$ cat config.mk
export PLATFORM = asap7
export DESIGN_NAME = player_input_ctrl
export DESIGN_NICKNAME = d
export VERILOG_FILES = /design/src/rtl/player_input_ctrl.sv
export SDC_FILE = /design/constraint.sdc
export NUM_CORES = 1
export LEC_CHECK = 0
export CAP_MARGIN = 20
export CORE_ASPECT_RATIO = 1.25
export CORE_UTILIZATION = 64
export CORNER = WC
export CTS_BUF_LIST = BUFx8_ASAP7_75t_R
export CTS_CLUSTER_DIAMETER = 20
export DETAILED_ROUTE_END_ITERATION = 8
export DONT_BUFFER_PORTS = 1
export HOLD_SLACK_MARGIN = 3.0
export PLACE_DENSITY_LB_ADDON = 0.15
export REMOVE_ABC_BUFFERS = 1
export SYNTH_ARGS = -nofsm -noshare
export SYNTH_HDL_FRONTEND = slang
export SYNTH_SLANG_ARGS = --single-unit
export TNS_END_PERCENT = 10
$ cat constraint.sdc
# times in ps, capacitances in fF
create_clock -name Clk -period 430 [get_ports Clk]
set_input_delay 21.5 -clock Clk [delete_from_list [all_inputs] [get_ports Clk]]
set_output_delay 21.5 -clock Clk [all_outputs]
set_load 3 [all_outputs]
$ cat src/rtl/player_input_ctrl.sv
// -----------------------------------------------------------------------------
// player_input_ctrl
//   Turns the USB keyboard keycodes delivered by the Nios PIO into per-frame
//   game actions for two players: latched movement directions with one-cycle
//   move pulses, rate-limited bomb requests and a pause toggle.
//
// Ports
//   Clk          in   1   system clock (50 MHz)
//   Reset_n      in   1   asynchronous active-low reset
//   keycode      in  16   two HID keycode slots, [7:0] and [15:8], 0x00 = empty
//   frame_clk    in   1   VGA vertical sync, asynchronous to Clk
//   frame_tick   out  1   one-Clk pulse per synchronized frame_clk rising edge
//   p1_dir       out  2   player 1 latched direction (0 up, 1 down, 2 left, 3 right)
//   p2_dir       out  2   player 2 latched direction
//   p1_move      out  1   player 1 one-step move pulse
//   p2_move      out  1   player 2 one-step move pulse
//   p1_bomb      out  1   player 1 bomb placement pulse
//   p2_bomb      out  1   player 2 bomb placement pulse
//   paused       out  1   high while the game is paused
// -----------------------------------------------------------------------------
module player_input_ctrl #(
    parameter int BOMB_COOLDOWN = 8
) (
    input  logic        Clk,
    input  logic        Reset_n,
    input  logic [15:0] keycode,
    input  logic        frame_clk,
    output logic        frame_tick,
    output logic [1:0]  p1_dir,
    output logic [1:0]  p2_dir,
    output logic        p1_move,
    output logic        p2_move,
    output logic        p1_bomb,
    output logic        p2_bomb,
    output logic        paused
);

    // A zero cooldown would give a zero-width counter; keep at least one bit.
    localparam int CNT_W = ($clog2(BOMB_COOLDOWN + 1) < 1) ? 1 : $clog2(BOMB_COOLDOWN + 1);

    // Bit positions inside the key-state vector.
    localparam int K_P1_UP   = 0;
    localparam int K_P1_DN   = 1;
    localparam int K_P1_LT   = 2;
    localparam int K_P1_RT   = 3;
    localparam int K_P1_BOMB = 4;
    localparam int K_P2_UP   = 5;
    localparam int K_P2_DN   = 6;
    localparam int K_P2_LT   = 7;
    localparam int K_P2_RT   = 8;
    localparam int K_P2_BOMB = 9;
    localparam int K_PAUSE   = 10;
    localparam int NKEYS     = 11;

    localparam logic [1:0] DIR_UP = 2'd0;
    localparam logic [1:0] DIR_DN = 2'd1;
    localparam logic [1:0] DIR_LT = 2'd2;
    localparam logic [1:0] DIR_RT = 2'd3;

    typedef enum logic {
        BOMB_READY = 1'b0,
        BOMB_WAIT  = 1'b1
    } bomb_state_t;

    // A key is held when either slot carries its code; duplicates collapse.
    function automatic logic key_held(input logic [15:0] kc, input logic [7:0] code);
        return (kc[7:0] == code) || (kc[15:8] == code);
    endfunction

    // Opposing keys cancel, then up > down > left > right. Result is {valid, dir}.
    function automatic logic [2:0] resolve_dir(input logic [3:0] udlr);
        logic       up_s;
        logic       dn_s;
        logic       lt_s;
        logic       rt_s;
        logic [2:0] res_s;
        up_s = udlr[0] & ~udlr[1];
        dn_s = udlr[1] & ~udlr[0];
        lt_s = udlr[2] & ~udlr[3];
        rt_s = udlr[3] & ~udlr[2];
        if (up_s) begin
            res_s = {1'b1, DIR_UP};
        end else if (dn_s) begin
            res_s = {1'b1, DIR_DN};
        end else if (lt_s) begin
            res_s = {1'b1, DIR_LT};
        end else if (rt_s) begin
            res_s = {1'b1, DIR_RT};
        end else begin
            res_s = 3'b000;
        end
        return res_s;
    endfunction

    logic               sync1_r;
    logic               sync2_r;
    logic               sync3_r;
    logic               frame_tick_r;
    logic [NKEYS-1:0]   keys_s;
    logic [NKEYS-1:0]   key_r;
    logic [NKEYS-1:0]   key_prev_r;
    logic [NKEYS-1:0]   key_edge_s;
    logic               paused_r;
    logic               paused_nxt_s;
    logic               active_s;
    logic [2:0]         p1_res_s;
    logic [2:0]         p2_res_s;
    logic [1:0]         p1_dir_r;
    logic [1:0]         p2_dir_r;
    logic               p1_move_r;
    logic               p2_move_r;
    logic [1:0]         bomb_edge_s;
    logic [1:0]         bomb_go_s;
    logic               p1_bomb_r;
    logic               p2_bomb_r;
    bomb_state_t        state_r     [2];
    bomb_state_t        state_nxt_s [2];
    logic [CNT_W-1:0]   cnt_r       [2];
    logic [CNT_W-1:0]   cnt_nxt_s   [2];

    // Two-flop synchronizer for frame_clk plus a delay flop for edge detection.
    always_ff @(posedge Clk or negedge Reset_n) begin
        if (!Reset_n) begin
            sync1_r      <= 1'b0;
            sync2_r      <= 1'b0;
            sync3_r      <= 1'b0;
            frame_tick_r <= 1'b0;
        end else begin
            sync1_r      <= frame_clk;
            sync2_r      <= sync1_r;
            sync3_r      <= sync2_r;
            frame_tick_r <= sync2_r & ~sync3_r;
        end
    end

    // Decode both keycode slots into the held-key vector.
    always_comb begin
        keys_s            = '0;
        keys_s[K_P1_UP]   = key_held(keycode, 8'h1A);
        keys_s[K_P1_DN]   = key_held(keycode, 8'h16);
        keys_s[K_P1_LT]   = key_held(keycode, 8'h04);
        keys_s[K_P1_RT]   = key_held(keycode, 8'h07);
        keys_s[K_P1_BOMB] = key_held(keycode, 8'h2C);
        keys_s[K_P2_UP]   = key_held(keycode, 8'h52);
        keys_s[K_P2_DN]   = key_held(keycode, 8'h51);
        keys_s[K_P2_LT]   = key_held(keycode, 8'h50);
        keys_s[K_P2_RT]   = key_held(keycode, 8'h4F);
        keys_s[K_P2_BOMB] = key_held(keycode, 8'h28);
        keys_s[K_PAUSE]   = key_held(keycode, 8'h29);
    end

    // Key-state vector and its previous-cycle copy. Both clear on reset, so a
    // key held through reset release shows up as a fresh press.
    always_ff @(posedge Clk or negedge Reset_n) begin
        if (!Reset_n) begin
            key_r      <= '0;
            key_prev_r <= '0;
        end else begin
            key_r      <= keys_s;
            key_prev_r <= key_r;
        end
    end

    // Press edges, next pause level and direction resolution. Gameplay is
    // gated by the pause level being entered this cycle, so the cycle in which
    // pause engages already suppresses moves/bombs and discards edges.
    always_comb begin
        key_edge_s   = key_r & ~key_prev_r;
        paused_nxt_s = paused_r ^ key_edge_s[K_PAUSE];
        active_s     = ~paused_nxt_s;
        bomb_edge_s  = {key_edge_s[K_P2_BOMB], key_edge_s[K_P1_BOMB]};
        p1_res_s     = resolve_dir({key_r[K_P1_RT], key_r[K_P1_LT], key_r[K_P1_DN], key_r[K_P1_UP]});
        p2_res_s     = resolve_dir({key_r[K_P2_RT], key_r[K_P2_LT], key_r[K_P2_DN], key_r[K_P2_UP]});
    end

    // Pause level register.
    always_ff @(posedge Clk or negedge Reset_n) begin
        if (!Reset_n) begin
            paused_r <= 1'b0;
        end else begin
            paused_r <= paused_nxt_s;
        end
    end

    // Per-frame movement: load the direction and pulse move together.
    always_ff @(posedge Clk or negedge Reset_n) begin
        if (!Reset_n) begin
            p1_dir_r  <= 2'd0;
            p2_dir_r  <= 2'd0;
            p1_move_r <= 1'b0;
            p2_move_r <= 1'b0;
        end else begin
            p1_move_r <= 1'b0;
            p2_move_r <= 1'b0;
            if (frame_tick_r && active_s && p1_res_s[2]) begin
                p1_dir_r  <= p1_res_s[1:0];
                p1_move_r <= 1'b1;
            end else begin
                p1_dir_r  <= p1_dir_r;
            end
            if (frame_tick_r && active_s && p2_res_s[2]) begin
                p2_dir_r  <= p2_res_s[1:0];
                p2_move_r <= 1'b1;
            end else begin
                p2_dir_r  <= p2_dir_r;
            end
        end
    end

    // Bomb FSM next-state: READY fires on a press edge; WAIT counts frame
    // ticks down and returns to READY when the count is spent.
    always_comb begin
        bomb_go_s = 2'b00;
        for (int p = 0; p < 2; p++) begin
            state_nxt_s[p] = state_r[p];
            cnt_nxt_s[p]   = cnt_r[p];
            case (state_r[p])
                BOMB_READY: begin
                    if (bomb_edge_s[p] && active_s) begin
                        bomb_go_s[p]   = 1'b1;
                        cnt_nxt_s[p]   = CNT_W'(BOMB_COOLDOWN);
                        state_nxt_s[p] = BOMB_WAIT;
                    end else begin
                        state_nxt_s[p] = BOMB_READY;
                    end
                end
                BOMB_WAIT: begin
                    if (frame_tick_r && active_s) begin
                        // Saturate at zero rather than wrap.
                        if (cnt_r[p] <= CNT_W'(1)) begin
                            cnt_nxt_s[p]   = '0;
                            state_nxt_s[p] = BOMB_READY;
                        end else begin
                            cnt_nxt_s[p]   = cnt_r[p] - CNT_W'(1);
                        end
                    end else begin
                        state_nxt_s[p] = BOMB_WAIT;
                    end
                end
                default: begin
                    state_nxt_s[p] = BOMB_READY;
                    cnt_nxt_s[p]   = '0;
                end
            endcase
        end
    end

    // Bomb FSM state, counters and registered bomb pulses.
    always_ff @(posedge Clk or negedge Reset_n) begin
        if (!Reset_n) begin
            for (int p = 0; p < 2; p++) begin
                state_r[p] <= BOMB_READY;
                cnt_r[p]   <= '0;
            end
            p1_bomb_r <= 1'b0;
            p2_bomb_r <= 1'b0;
        end else begin
            for (int p = 0; p < 2; p++) begin
                state_r[p] <= state_nxt_s[p];
                cnt_r[p]   <= cnt_nxt_s[p];
            end
            p1_bomb_r <= bomb_go_s[0];
            p2_bomb_r <= bomb_go_s[1];
        end
    end

    assign frame_tick = frame_tick_r;
    assign p1_dir     = p1_dir_r;
    assign p2_dir     = p2_dir_r;
    assign p1_move    = p1_move_r;
    assign p2_move    = p2_move_r;
    assign p1_bomb    = p1_bomb_r;
    assign p2_bomb    = p2_bomb_r;
    assign paused     = paused_r;

endmodule

==> reports/metrics.json, run 1 <==
{
  "floorplan": {
    "floorplan.io_pins": 29,
    "fp.dieArea_um2": 74.8,
    "initial_core_util_pct": 65.8,
    "die-height_um": 9.43,
    "fp.dieW_um": 7.94,
    "floorplan.core_area_um2": 42.9,
    "placementRows": 27
  },
  "logic_synthesis": {
    "area_contributors_post_synth": "DFFASRHQNx1_ASAP7_75t_R, INVx1_ASAP7_75t_R, NOR2x1_ASAP7_75t_R",
    "post_synth_and_or_nand_nor_area_fraction_pct": 18.8,
    "yosysSeqAreaShare_pct": 49.7,
    "count_of_cell_types_in_the_netlist": 32,
    "netlist_instances": 195,
    "synthAdderAreaFrac_pct": 0,
    "synth-warning-count": 1,
    "syn_area_um2": 28.2,
    "synth.ff_latch_count": 37,
    "syn_avg_cell_area_um2": 0.145,
    "compound_gate_fraction_of_synth_area_pct": 18.9,
    "synth_comb_area_leader": "compound AO/OA/AOI/OAI gates",
    "synth_top_area_cell": "DFFASRHQNx1_ASAP7_75t_R",
    "synth_top_cell_area_share_pct": 49.7,
    "synth_xor_area_share_pct": 2.27
  },
  "sta": {
    "setup_total_negative_slack_ps": 0,
    "grt_setup_unrepaired": "false",
    "max_slew_violations": 0,
    "worst_slack_ps": 77.2,
    "fin_crit_sh_pct": 82.1,
    "finalWorstPathRequiredPeriod_ps": 353,
    "finalSetupViolations": 0,
    "maxSlewHeadroom_pct": 26.5,
    "whs_ps": 3.40,
    "fmax_mhz": 2830,
    "number_of_failing_hold_endpoints_at_the_final_stage": 0,
    "worst_pin_slew_ps": 235,
    "clock-skew-final_ps": 3.17
  },
  "clock_network": {
    "clk_latency_ps": 66,
    "clockBufferDepth": 2,
    "number_of_post_cts_setup_repair_buffers": 0,
    "cts_root_buf": "BUFx8_ASAP7_75t_R",
    "cts_tree": "built",
    "cts.reportedPaths.clkPinSlew_ps": 21,
    "cts_hold_buf": 27,
    "clock_sink_count": 37,
    "cts-resized-gates": 0,
    "cts_buffers": 5,
    "htree_levels": 2
  },
  "setup_path": {
    "critical_path.startpoint_type": "register",
    "worstSetupPathType": "register to register",
    "timing.critical_path.to_type": "register",
    "required_ps": 464,
    "data_arrival_critical_path_ps": 387,
    "cp_max_fo": 5
  },
  "power": {
    "netSwitchingFraction_pct": 31.9,
    "power.density_cell_area_mw_per_mm2": 4970,
    "internal_power_uw": 113,
    "power.combinational.fraction_pct": 21.5,
    "power_frac_seq_pct": 41.5,
    "worst_ir_drop_vdd_mv": 3.20,
    "leakagePower_nw": 329,
    "p_switching_uw": 53.1,
    "clock_power_share_pct": 37.0
  },
  "final_layout": {
    "final_common_cell": "INVx1_ASAP7_75t_R",
    "post-route-util_pct": 78.2,
    "multiInputGateArea_um2": 11.3,
    "fraction_of_final_layout_cells_sized_beyond_drive_strength_1_pct": 27.1,
    "num-fill-cells": 207,
    "num-nets-final": 274,
    "layout.cells.non_filler": 309,
    "mostFrequentLayoutCells": "INVx1_ASAP7_75t_R, DFFASRHQNx1_ASAP7_75t_R, TIEHIx1_ASAP7_75t_R",
    "flow.area_growth_from_synthesis_pct": 18.8,
    "n_antenna_cell": 0,
    "layout.area.seq_um2": 14.0
  },
  "route": {
    "post-route-drc-count": 0,
    "drt-total-wl_um": 475,
    "detail_route.first_pass.iterations": 4,
    "drt_initial_violations": 37,
    "via_per_inst": 6.45,
    "routed-via-count": 1993,
    "wl_per_cell_um": 1.54,
    "number_of_nets_still_failing_antenna_checks_after_routing": 0
  },
  "placed_design": {
    "port-buffer-count": 0,
    "dpl.cell_count": 275,
    "dpl.hpwl_um": 358,
    "routability_cong": 0.547,
    "pre_cts_setup_slack_ps": 80.5
  },
  "global_route": {
    "grt_first_pass_wirelength_um": 788,
    "grt_pass1_vias": 1937,
    "groute.layer.m3.usage_pct": 18.8,
    "grt_most_used_layer": "M3",
    "groute.layer.m2.usage_pct": 15.0,
    "gr-usage-m4_pct": 4.18,
    "global_route.usage.total_pct": 8.36,
    "pin_count_of_the_biggest_net_entering_global_routing": 38,
    "global_route.overflow_total": 0
  },
  "job": {
    "drv_cap": 0
  },
  "min_path": {
    "hold_path.class": "input port to asynchronous set/reset pin"
  },
  "outcome": {
    "outcome": "completed"
  }
}
==> worst max-delay path, stage by stage (launching register included) <==
cell                     delay [ps]
DFFASRHQNx1_ASAP7_75t_R         108
INVx2_ASAP7_75t_R                24
OR4x1_ASAP7_75t_R                74
AND2x2_ASAP7_75t_R               47
AO221x1_ASAP7_75t_R              52
OAI21x1_ASAP7_75t_R              15
==> metal layers <==
metal	wire, µm	vias to the layer above
M7	0	-
M6	0	0
M5	19	0
M4	55	29
M3	263	159
M2	137	1066
M1	-	739
==> path summary, 6_finish.rpt <==
check	end	depth (start not counted)	slack (ps)	start
max in group asynchronous	key_r[1]	1	380	Reset_n
worst max-delay path	p1_dir[0]	5	77	key_prev_r[10]
min in group Clk	key_r[7]	2	7	keycode[6]
worst max register to register	p1_dir[0]	5	77	key_prev_r[10]
worst min-delay path	p2_bomb	1	3	Reset_n
worst min register to register	sync2_r	1	72	sync1_r
==> cell usage after synthesis <==
cell / instances
AND3x1_ASAP7_75t_R: 11
AO221x1_ASAP7_75t_R: 3
AO211x2_ASAP7_75t_R: 1
AND4x1_ASAP7_75t_R: 8
TIEHIx1_ASAP7_75t_R: 1
AOI22x1_ASAP7_75t_R: 1
NOR2x1_ASAP7_75t_R: 13
AOI221x1_ASAP7_75t_R: 1
NAND2x1_ASAP7_75t_R: 2
BUFx3_ASAP7_75t_R: 2
OA21x2_ASAP7_75t_R: 4
BUFx6f_ASAP7_75t_R: 2
XOR2x2_ASAP7_75t_R: 4
OA22x2_ASAP7_75t_R: 3
AOI21x1_ASAP7_75t_R: 7
NAND2x2_ASAP7_75t_R: 1
INVx2_ASAP7_75t_R: 3
OR2x2_ASAP7_75t_R: 2
AND2x2_ASAP7_75t_R: 11
OAI21x1_ASAP7_75t_R: 3
OR3x1_ASAP7_75t_R: 3
AND3x2_ASAP7_75t_R: 1
INVx1_ASAP7_75t_R: 38
AO21x1_ASAP7_75t_R: 8
AO33x2_ASAP7_75t_R: 3
AND5x1_ASAP7_75t_R: 3
AO32x1_ASAP7_75t_R: 8
OR4x1_ASAP7_75t_R: 2
DFFASRHQNx1_ASAP7_75t_R: 37
BUFx2_ASAP7_75t_R: 6
INVx3_ASAP7_75t_R: 2
OA221x2_ASAP7_75t_R: 1
==> cells by family after synthesis <==
family,after synthesis
and+or+nand+nor,57
AOI/OAI and AO/OA,43
other,1
DFF,37
buffers and inverters,53
xor gates and xnor gates,4
==> per-stage QoR <==
step,instance area [µm²],power (mW)
3_3_place_gp,30.5,0.100
2_1_floorplan,28.9,0.0973
4_1_cts,33.5,0.167
3_5_place_dp,30.5,0.101
5_1_grt,33.5,0.172
6_report,33.5,0.167
==> flip-flops by register name, summed over array words and instances, names as in the netlist <==
signal	count
sync1_r	1
p2_dir	2
p1_move	1
key_prev_r	3
sync2_r	1
state_r	2
p2_move	1
cnt_r	8
sync3_r	1
key_r	11
paused	1
p1_dir	2
p1_bomb	1
frame_tick	1
p2_bomb	1
==> power by group through the flow <==
stage,clock network (mW),logic (mW),registers (mW)
after global routing,0.0644,0.0378,0.0697
final,0.0616,0.0359,0.0692
after CTS,0.0624,0.0356,0.0691
after floorplan,0,0.0285,0.0687
after detailed placement,0,0.0313,0.0701
after global placement,0,0.0304,0.0699
==> area by class of cell <==
type,instances,area share [%]
flip-flops and latches,37,41.8
multi-input cells,104,33.6
inverters,43,5.91
repair buffers,27,5.87
tie cells,37,4.83
well taps,54,4.70
clock buffers,6,3.13
clock inverters,1,0.130
Note: power is estimated with default switching activity, not from simulation.
==> run 2, diff against run 1 <==
Settings changed: ABC_AREA from default to 1, CORE_UTILIZATION 64 to 65.
Clock period 430 ps to 370 ps, I/O delays scaled along.
==> reports/metrics.json, run 2 <==
{
  "outcome": {
    "outcome": "completed"
  },
  "sta": {
    "maxSlewHeadroom": {"value": 26.8, "unit": "%", "change": "+0.30 points"},
    "grt_setup_unrepaired": "false",
    "fmax": {"value": 2820, "unit": "MHz", "change": "-0.54%"},
    "finalWorstPathRequiredPeriod": {"value": 355, "unit": "ps", "change": "+1.90 ps"},
    "max_slew_violations": {"value": 0, "change": "unchanged"},
    "clock-skew-final": {"value": 3.16, "unit": "ps", "change": "-0.00928 ps"},
    "worst_pin_slew": {"value": 234, "unit": "ps", "change": "-0.957 ps"},
    "fin_crit_sh": {"value": 95.9, "unit": "%", "change": "+14 points"},
    "finalSetupViolations": {"value": 0, "change": "unchanged"},
    "number_of_failing_hold_endpoints_at_the_final_stage": {"value": 0, "change": "unchanged"},
    "setup_total_negative_slack": {"value": 0, "unit": "ps", "change": "unchanged"},
    "worst_slack": {"value": 15.3, "unit": "ps", "change": "-61.9 ps"}
  },
  "setup_path": {
    "worst_r2r_endpoint": "cnt_r[6]",
    "worstSetupPathType": "register to register",
    "timing.critical_path.buf_inv": {"value": 2, "change": "+1"},
    "path_common_cell": "BUFx2_ASAP7_75t_R",
    "crit_cells": {"value": 6, "change": "+1"},
    "data_arrival_critical_path": {"value": 391, "unit": "ps", "change": "+5 ps"},
    "crit_path_max_incr_delay": {"value": 116, "unit": "ps", "change": "+8 ps"},
    "internal_reg_to_reg_setup_slack": {"value": 15, "unit": "ps", "change": "-62 ps"},
    "worstPathCellList": "NOR3x1, BUFx2, OAI21x1, BUFx2, AOI21x1, NOR2x1",
    "worstReg2RegStart": "key_r[10]",
    "crit_path_top_delay_cell": "DFFASRHQNx1_ASAP7_75t_R",
    "critical_path.startpoint_type": "register",
    "timing.critical_path.to_type": "register",
    "critPathTopFamily": "flip-flops",
    "required": {"value": 406, "unit": "ps", "change": "-57 ps"},
    "cp_max_fo": {"value": 3, "change": "-2"},
    "r2r_cells": {"value": 6, "change": "+1"}
  },
  "logic_synthesis": {
    "netlist_instances": {"value": 226, "change": "+16%"},
    "post-synth-top-count-cell": "INVx1_ASAP7_75t_R",
    "syn_avg_cell_area": {"value": 0.136, "unit": "µm²", "change": "-6.0%"},
    "synth_async_sr_flop_share": {"value": 100, "unit": "%", "change": "unchanged"},
    "synth_comb_area_leader": "simple AND/OR/NAND/NOR gates",
    "syn_area": {"value": 30.7, "unit": "µm²", "change": "+8.9%"},
    "synth_flop_cell": "DFFASRHQNx1_ASAP7_75t_R",
    "count_of_cell_types_in_the_netlist": {"value": 19, "change": "-41%"},
    "post_synth_and_or_nand_nor_area_fraction": {"value": 30.0, "unit": "%", "change": "+11 points"},
    "synth-warning-count": {"value": 1, "change": "unchanged"},
    "area_contributors_post_synth": "DFFASRHQNx1_ASAP7_75t_R, NAND2x1_ASAP7_75t_R, NOR2x1_ASAP7_75t_R",
    "synth_xor_area_share": {"value": 4.17, "unit": "%", "change": "+1.9 points"},
    "yosysSeqAreaShare": {"value": 45.6, "unit": "%", "change": "-4.1 points"},
    "synth.ff_latch_count": {"value": 37, "change": "unchanged"},
    "synth_top_area_cell": "DFFASRHQNx1_ASAP7_75t_R",
    "synth_commonest_cells": "INVx1_ASAP7_75t_R, NAND2x1_ASAP7_75t_R, DFFASRHQNx1_ASAP7_75t_R, NOR2x1_ASAP7_75t_R, OR4x1_ASAP7_75t_R",
    "compound_gate_fraction_of_synth_area": {"value": 12.1, "unit": "%", "change": "-6.8 points"},
    "synthAdderAreaFrac": {"value": 0.853, "unit": "%", "change": "+0.85 points"},
    "synth_top_cell_area_share": {"value": 45.6, "unit": "%", "change": "-4.1 points"}
  },
  "final_layout": {
    "largest-register": "key_r",
    "final_design_area_no_fill": {"value": 38.8, "unit": "µm²", "change": "+16%"},
    "num-fill-cells": {"value": 201, "change": "-2.9%"},
    "num-nets-final": {"value": 338, "change": "+23%"},
    "final_common_cell": "BUFx2_ASAP7_75t_R",
    "biggestRegsByFlops": "key_r x11, cnt_r x8, key_prev_r x3",
    "flow.area_growth_from_synthesis_pct": 26.3,
    "n_antenna_cell": {"value": 0, "change": "unchanged"},
    "post-route-util": {"value": 84.2, "unit": "%", "change": "+6.0 points"},
    "fraction_of_final_layout_cells_sized_beyond_drive_strength_1": {"value": 24.5, "unit": "%", "change": "-2.6 points"},
    "largest_register_ffs": {"value": 11, "change": "unchanged"},
    "mostFrequentLayoutCells": "BUFx2_ASAP7_75t_R, INVx1_ASAP7_75t_R, NAND2x1_ASAP7_75t_R"
  },
  "job": {
    "drv_cap": {"value": 0, "change": "unchanged"}
  },
  "placed_design": {
    "port-buffer-count": {"value": 0, "change": "unchanged"},
    "dpl.hpwl": {"value": 358, "unit": "µm", "change": "+0.11%"},
    "pre_cts_setup_slack": {"value": 3.93, "unit": "ps", "change": "-76.6 ps"},
    "placed_cell_area": {"value": 34.7, "unit": "µm²", "change": "+14%"},
    "routability_cong": {"value": 0.535, "change": "-2.1%"}
  },
  "min_path": {
    "hold_path.class": "input port to asynchronous set/reset pin"
  },
  "clock_network": {
    "cts_buffers": {"value": 5, "change": "unchanged"},
    "cts_root_buf": "BUFx8_ASAP7_75t_R",
    "cts.reportedPaths.clkPinSlew": {"value": 21, "unit": "ps", "change": "about the same"},
    "cts_tree": "built",
    "clock_sink_count": {"value": 37, "change": "unchanged"},
    "clockBufferDepth": {"value": 2, "change": "unchanged"},
    "cts-resized-gates": {"value": 0, "change": "unchanged"},
    "clk_latency": {"value": 66, "unit": "ps", "change": "about the same"},
    "htree_levels": {"value": 2, "change": "unchanged"}
  },
  "route": {
    "drt_initial_violations": {"value": 10, "change": "-73%"},
    "detail_route.first_pass.iterations": {"value": 4, "change": "unchanged"},
    "via_per_inst": {"value": 5.72, "change": "-11%"},
    "number_of_nets_still_failing_antenna_checks_after_routing": {"value": 0, "change": "unchanged"},
    "drt-total-wl": {"value": 543, "unit": "µm", "change": "+14%"},
    "post-route-drc-count": {"value": 0, "change": "unchanged"},
    "routed-via-count": {"value": 2144, "change": "+7.6%"},
    "wl_per_cell": {"value": 1.45, "unit": "µm", "change": "-5.8%"}
  },
  "floorplan": {
    "placementRows": {"value": 28, "change": "+3.7%"},
    "initial_core_util": {"value": 66.7, "unit": "%", "change": "+0.87 points"},
    "fp.dieArea": {"value": 79.0, "unit": "µm²", "change": "+5.5%"},
    "fp.dieW": {"value": 8.15, "unit": "µm", "change": "+2.7%"},
    "floorplan.core_area": {"value": 46.1, "unit": "µm²", "change": "+7.5%"},
    "floorplan.io_pins": {"value": 29, "change": "unchanged"},
    "die-height": {"value": 9.69, "unit": "µm", "change": "+2.8%"}
  },
  "global_route": {
    "global_route.overflow_total": {"value": 0, "change": "unchanged"},
    "grt_first_pass_wirelength": {"value": 922, "unit": "µm", "change": "+17%"},
    "global_route.usage.total": {"value": 9.44, "unit": "%", "change": "+1.1 points"},
    "pin_count_of_the_biggest_net_entering_global_routing": {"value": 38, "change": "unchanged"},
    "grt_pass1_vias": {"value": 2163, "change": "+12%"}
  },
  "power": {
    "power.density_cell_area": {"value": 6700, "unit": "mW/mm²", "change": "+35%"},
    "leakagePower": {"value": 378, "unit": "nW", "change": "+15%"},
    "power": {"value": 260, "unit": "µW", "change": "+56%"},
    "worst_ir_drop_vdd": {"value": 2.49, "unit": "mV", "change": "-22%"}
  }
}
==> run 2: cell count changes after synthesis, moves of 9 or more <==
| cell | before | now |
|---|---|---|
| NOR2x1_ASAP7_75t_R | 13 | 30 |
| NAND2x1_ASAP7_75t_R | 2 | 38 |
| AND3x1_ASAP7_75t_R | 11 | 0 |
| OR4x1_ASAP7_75t_R | 2 | 11 |
==> run 2: worst max-delay path by stage <==
stage / endpoint / startpoint / slack, ps
finish: cnt_r[6] / key_r[10] / 15
global route: cnt_r[6] / key_r[10] / 0.5
CTS: cnt_r[1] / paused / 3
detailed placement: cnt_r[7] / paused / 4
global placement: cnt_r[0] / paused / 11
floorplan: cnt_r[0] / paused / -4
==> run 2: power by group <==
group,leakage [nW],internal (mW),switching [mW]
registers,79.7,0.0840,0.0124
clock network,20.2,0.0433,0.0282
logic,278,0.0421,0.0501
==> run 2: what timing repair did <==
| action | 4_1_cts | 5_1_grt |
|---|---|---|
| hold buffers | 40 | 0 |
| setup buffers | 0 | 1 |
| endpoints found under the hold margin | 49 | 0 |
| endpoints found under the setup margin | 0 | 11 |
==> run 2: cell families (layout without fill, tap and decap cells) <==
logic type / after synthesis / after routing
AO/OA/AOI/OAI: 32 / 32
XOR/XNOR: 8 / 8
adder cells (fa/ha/maj): 2 / 2
buffers and inverters: 48 / 105
flip-flops: 37 / 37
other: 1 / 37
AND/OR/NAND/NOR: 98 / 98
==> run 2: metal layers <==
metal | wire [µm] | vias up | track usage (%)
M7 | 2 | - | 0.388
M6 | 0 | 2 | 0
M5 | 25 | 2 | 4.64
M4 | 56 | 30 | 3.34
M3 | 303 | 157 | 22.0
M2 | 155 | 1106 | 15.7
M1 | - | 847 | -
==> run 2: cell type report <==
type	count	area (µm²)	area share (%)
inverters	48	2.19	5.63
repair buffers	50	3.79	9.76
flip-flops and latches	37	14.0	36.1
clock inverters	1	0.0437	0.113
tie cells	37	1.62	4.17
clock buffers	6	1.05	2.70
well taps	56	1.63	4.20
multi-input cells	140	14.5	37.3
==> run 2: stage by stage <==
| step | hold slack, ps | std cells |
|---|---|---|
| 6_report | 1.46 | 375 |
| 5_1_grt | 4.10 | 375 |
| 4_1_cts | 3.67 | 374 |
| 3_5_place_dp | -8.62 | 327 |
| 3_3_place_gp | -8.51 | 327 |
| 2_1_floorplan | -9.75 | 262 |
==> run 3, diff against run 2 <==
Settings changed: ABC_AREA 1 to default, CORE_UTILIZATION 65 to 64.
==> reports/metrics.json, run 3 (same netlist as run 1, synthesis figures left out) <==
{
  "route": {
    "drt_initial_violations": {"value": 47, "change": "+37"},
    "m2Wirelength": {"value": 139, "unit": "µm", "change": "-10%"},
    "drt-total-wl": {"value": 480, "unit": "µm", "change": "-12%"},
    "routed-via-count": {"value": 2016, "change": "-6.0%"},
    "via_per_inst": {"value": 6.34, "change": "+11%"},
    "wl_per_cell": {"value": 1.51, "unit": "µm", "change": "+4.2%"},
    "detail_route.first_pass.iterations": {"value": 4, "change": "unchanged"},
    "post-route-drc-count": {"value": 0, "change": "unchanged"},
    "detailroute.wirelength.m4": {"value": 55, "unit": "µm", "change": "-1.8%"},
    "m3_layer_wire_length_in_the_routed_design": {"value": 262, "unit": "µm", "change": "-14%"},
    "number_of_nets_still_failing_antenna_checks_after_routing": {"value": 0, "change": "unchanged"}
  },
  "floorplan": {
    "floorplan.io_pins": {"value": 29, "change": "unchanged"},
    "placementRows": {"value": 27, "change": "-3.6%"},
    "fp.dieArea": {"value": 74.8, "unit": "µm²", "change": "-5.2%"},
    "die-height": {"value": 9.43, "unit": "µm", "change": "-2.7%"},
    "floorplan.core_area": {"value": 42.9, "unit": "µm²", "change": "-7.0%"},
    "initial_core_util": {"value": 65.8, "unit": "%", "change": "-0.87 points"},
    "fp.dieW": {"value": 7.94, "unit": "µm", "change": "-2.6%"}
  },
  "sta": {
    "finalSetupViolations": {"value": 0, "change": "unchanged"},
    "finalWorstPathRequiredPeriod": {"value": 345, "unit": "ps", "change": "-9.31 ps"},
    "fin_crit_sh": {"value": 93.4, "unit": "%", "change": "-2.5 points"},
    "whs": {"value": 5.51, "unit": "ps", "change": "+4.05 ps"},
    "number_of_failing_hold_endpoints_at_the_final_stage": {"value": 0, "change": "unchanged"},
    "setup_total_negative_slack": {"value": 0, "unit": "ps", "change": "unchanged"},
    "maxSlewHeadroom": {"value": 25.8, "unit": "%", "change": "-0.96 points"},
    "clock-skew-final": {"value": 3.47, "unit": "ps", "change": "+0.306 ps"},
    "worst_pin_slew": {"value": 237, "unit": "ps", "change": "+3.07 ps"},
    "fmax": {"value": 2890, "unit": "MHz", "change": "+2.7%"},
    "grt_setup_unrepaired": "false",
    "max_slew_violations": {"value": 0, "change": "unchanged"}
  },
  "setup_path": {
    "timing.critical_path.to_type": "register",
    "worst_r2r_endpoint": "p1_dir[0]",
    "worstSetupPathType": "register to register",
    "data_arrival_critical_path": {"value": 379, "unit": "ps", "change": "-12 ps"},
    "internal_reg_to_reg_setup_slack": {"value": 25, "unit": "ps", "change": "+9 ps"},
    "required": {"value": 403, "unit": "ps", "change": "-3 ps"},
    "critical_path.startpoint_type": "register",
    "r2r_cells": {"value": 4, "change": "-2"},
    "cp_max_fo": {"value": 5, "change": "+2"},
    "worstReg2RegStart": "key_r[10]"
  },
  "global_route": {
    "grt_pass1_vias": {"value": 1928, "change": "-11%"},
    "global_route.overflow_total": {"value": 0, "change": "unchanged"},
    "groute.layer.m2.usage": {"value": 15.8, "unit": "%", "change": "+0.067 points"},
    "groute.layer.m3.usage": {"value": 18.9, "unit": "%", "change": "-3.1 points"},
    "global_route.usage.total": {"value": 8.47, "unit": "%", "change": "-0.97 points"},
    "grt_first_pass_wirelength": {"value": 802, "unit": "µm", "change": "-13%"},
    "gr-usage-m4": {"value": 3.43, "unit": "%", "change": "+0.089 points"},
    "pin_count_of_the_biggest_net_entering_global_routing": {"value": 38, "change": "unchanged"},
    "grt_most_used_layer": "M3"
  },
  "final_layout": {
    "n_antenna_cell": {"value": 0, "change": "unchanged"},
    "num-fill-cells": {"value": 192, "change": "-4.5%"},
    "largest_register_ffs": {"value": 11, "change": "unchanged"},
    "final_design_area_no_fill": {"value": 34.3, "unit": "µm²", "change": "-12%"},
    "flow.area_growth_from_synthesis_pct": 21.5,
    "biggestRegsByFlops": "key_r x11, cnt_r x8, key_prev_r x3",
    "post-route-util": {"value": 80.0, "unit": "%", "change": "-4.2 points"},
    "largest-register": "key_r",
    "num-nets-final": {"value": 282, "change": "-17%"},
    "fraction_of_final_layout_cells_sized_beyond_drive_strength_1": {"value": 29.9, "unit": "%", "change": "+5.5 points"},
    "mostFrequentLayoutCells": "INVx1_ASAP7_75t_R, DFFASRHQNx1_ASAP7_75t_R, TIEHIx1_ASAP7_75t_R",
    "final_common_cell": "INVx1_ASAP7_75t_R"
  },
  "placed_design": {
    "port-buffer-count": {"value": 0, "change": "unchanged"},
    "dpl.hpwl": {"value": 366, "unit": "µm", "change": "+2.1%"},
    "routability_cong": {"value": 0.550, "change": "+2.7%"},
    "placed_cell_area": {"value": 30.8, "unit": "µm²", "change": "-11%"}
  },
  "power": {
    "leakagePower": {"value": 344, "unit": "nW", "change": "-9.1%"},
    "worst_ir_drop_vdd": {"value": 4.45, "unit": "mV", "change": "+79%"},
    "power.density_cell_area": {"value": 5990, "unit": "mW/mm²", "change": "-11%"}
  },
  "clock_network": {
    "clockBufferDepth": {"value": 2, "change": "unchanged"},
    "cts_buffers": {"value": 5, "change": "unchanged"},
    "clock_sink_count": {"value": 37, "change": "unchanged"},
    "cts_root_buf": "BUFx8_ASAP7_75t_R",
    "clk_latency": {"value": 67, "unit": "ps", "change": "about the same"},
    "cts-resized-gates": {"value": 0, "change": "unchanged"},
    "htree_levels": {"value": 2, "change": "unchanged"},
    "cts.reportedPaths.clkPinSlew": {"value": 22, "unit": "ps", "change": "about the same"},
    "cts_tree": "built"
  },
  "min_path": {
    "hold-path-endpoint": "key_r[5]",
    "hold_path.class": "input port to register",
    "timing.hold.worst_path_depth": 3,
    "min_from": "keycode[8]"
  },
  "outcome": {
    "outcome": "completed"
  },
  "job": {
    "drv_cap": {"value": 0, "change": "unchanged"}
  }
}
run 3: worst max-delay path by stage:
| stage | from | to | slack [ps] | cells after the start |
|---|---|---|---|---|
| final | key_r[10] | p1_dir[0] | 25 | 4 |
| after global routing | key_r[10] | p1_dir[0] | 16 | 4 |
| after CTS | key_r[10] | p1_dir[0] | 25 | 4 |
| after detailed placement | key_r[10] | p1_dir[0] | 27 | 4 |
| after global placement | key_r[10] | p1_dir[0] | 34 | 4 |
| after floorplan | key_prev_r[10] | p1_dir[0] | 36 | 5 |
run 3: routing by layer:
layer	share of wire [%]	up-vias
M7	0	-
M6	0	0
M5	4.8	0
M4	11	35
M3	55	170
M2	29	1055
M1	-	756
run 3: power breakdown:
part           internal [mW]  leakage, nW  switching, mW
combinational         0.0206          248         0.0276
clock                 0.0505         23.8         0.0297
sequential            0.0702         72.0        0.00662
total                  0.141          344         0.0639
run 3: layout make-up:
class | instances | area, µm² | area share (%)
Clock buffer | 7 | 1.22 | 3.57
Timing Repair Buffer | 35 | 2.55 | 7.44
Clock inverter | 1 | 0.0583 | 0.170
Multi-Input combinational cell | 104 | 11.3 | 32.9
Sequential cell | 37 | 14.0 | 40.9
Inverter | 43 | 1.98 | 5.78
Tie cell | 37 | 1.62 | 4.72
Tap cell | 54 | 1.57 | 4.59
run 3: per-stage QoR:
| stage | power (mW) | instances | setup WS, ps |
|---|---|---|---|
| after global routing | 0.211 | 318 | 16.4 |
| after detailed placement | 0.121 | 280 | 27.0 |
| final | 0.206 | 318 | 24.6 |
| after global placement | 0.120 | 280 | 34.4 |
| after CTS | 0.206 | 318 | 24.5 |
| after floorplan | 0.113 | 221 | 36.1 |
run 3: critical path, cell delays in order (launching register included):
cell and delay (ps):
DFFASRHQNx1_ASAP7_75t_R 116, OR4x1_ASAP7_75t_R 82, AND2x2_ASAP7_75t_R 48, AO221x1_ASAP7_75t_R 51, OAI21x1_ASAP7_75t_R 14
run 3: timing repair:
| item | CTS | global route |
|---|---|---|
| setup buffers | 0 | 0 |
| hold endpoints to repair | 49 | 0 |
| hold buffers | 30 | 0 |
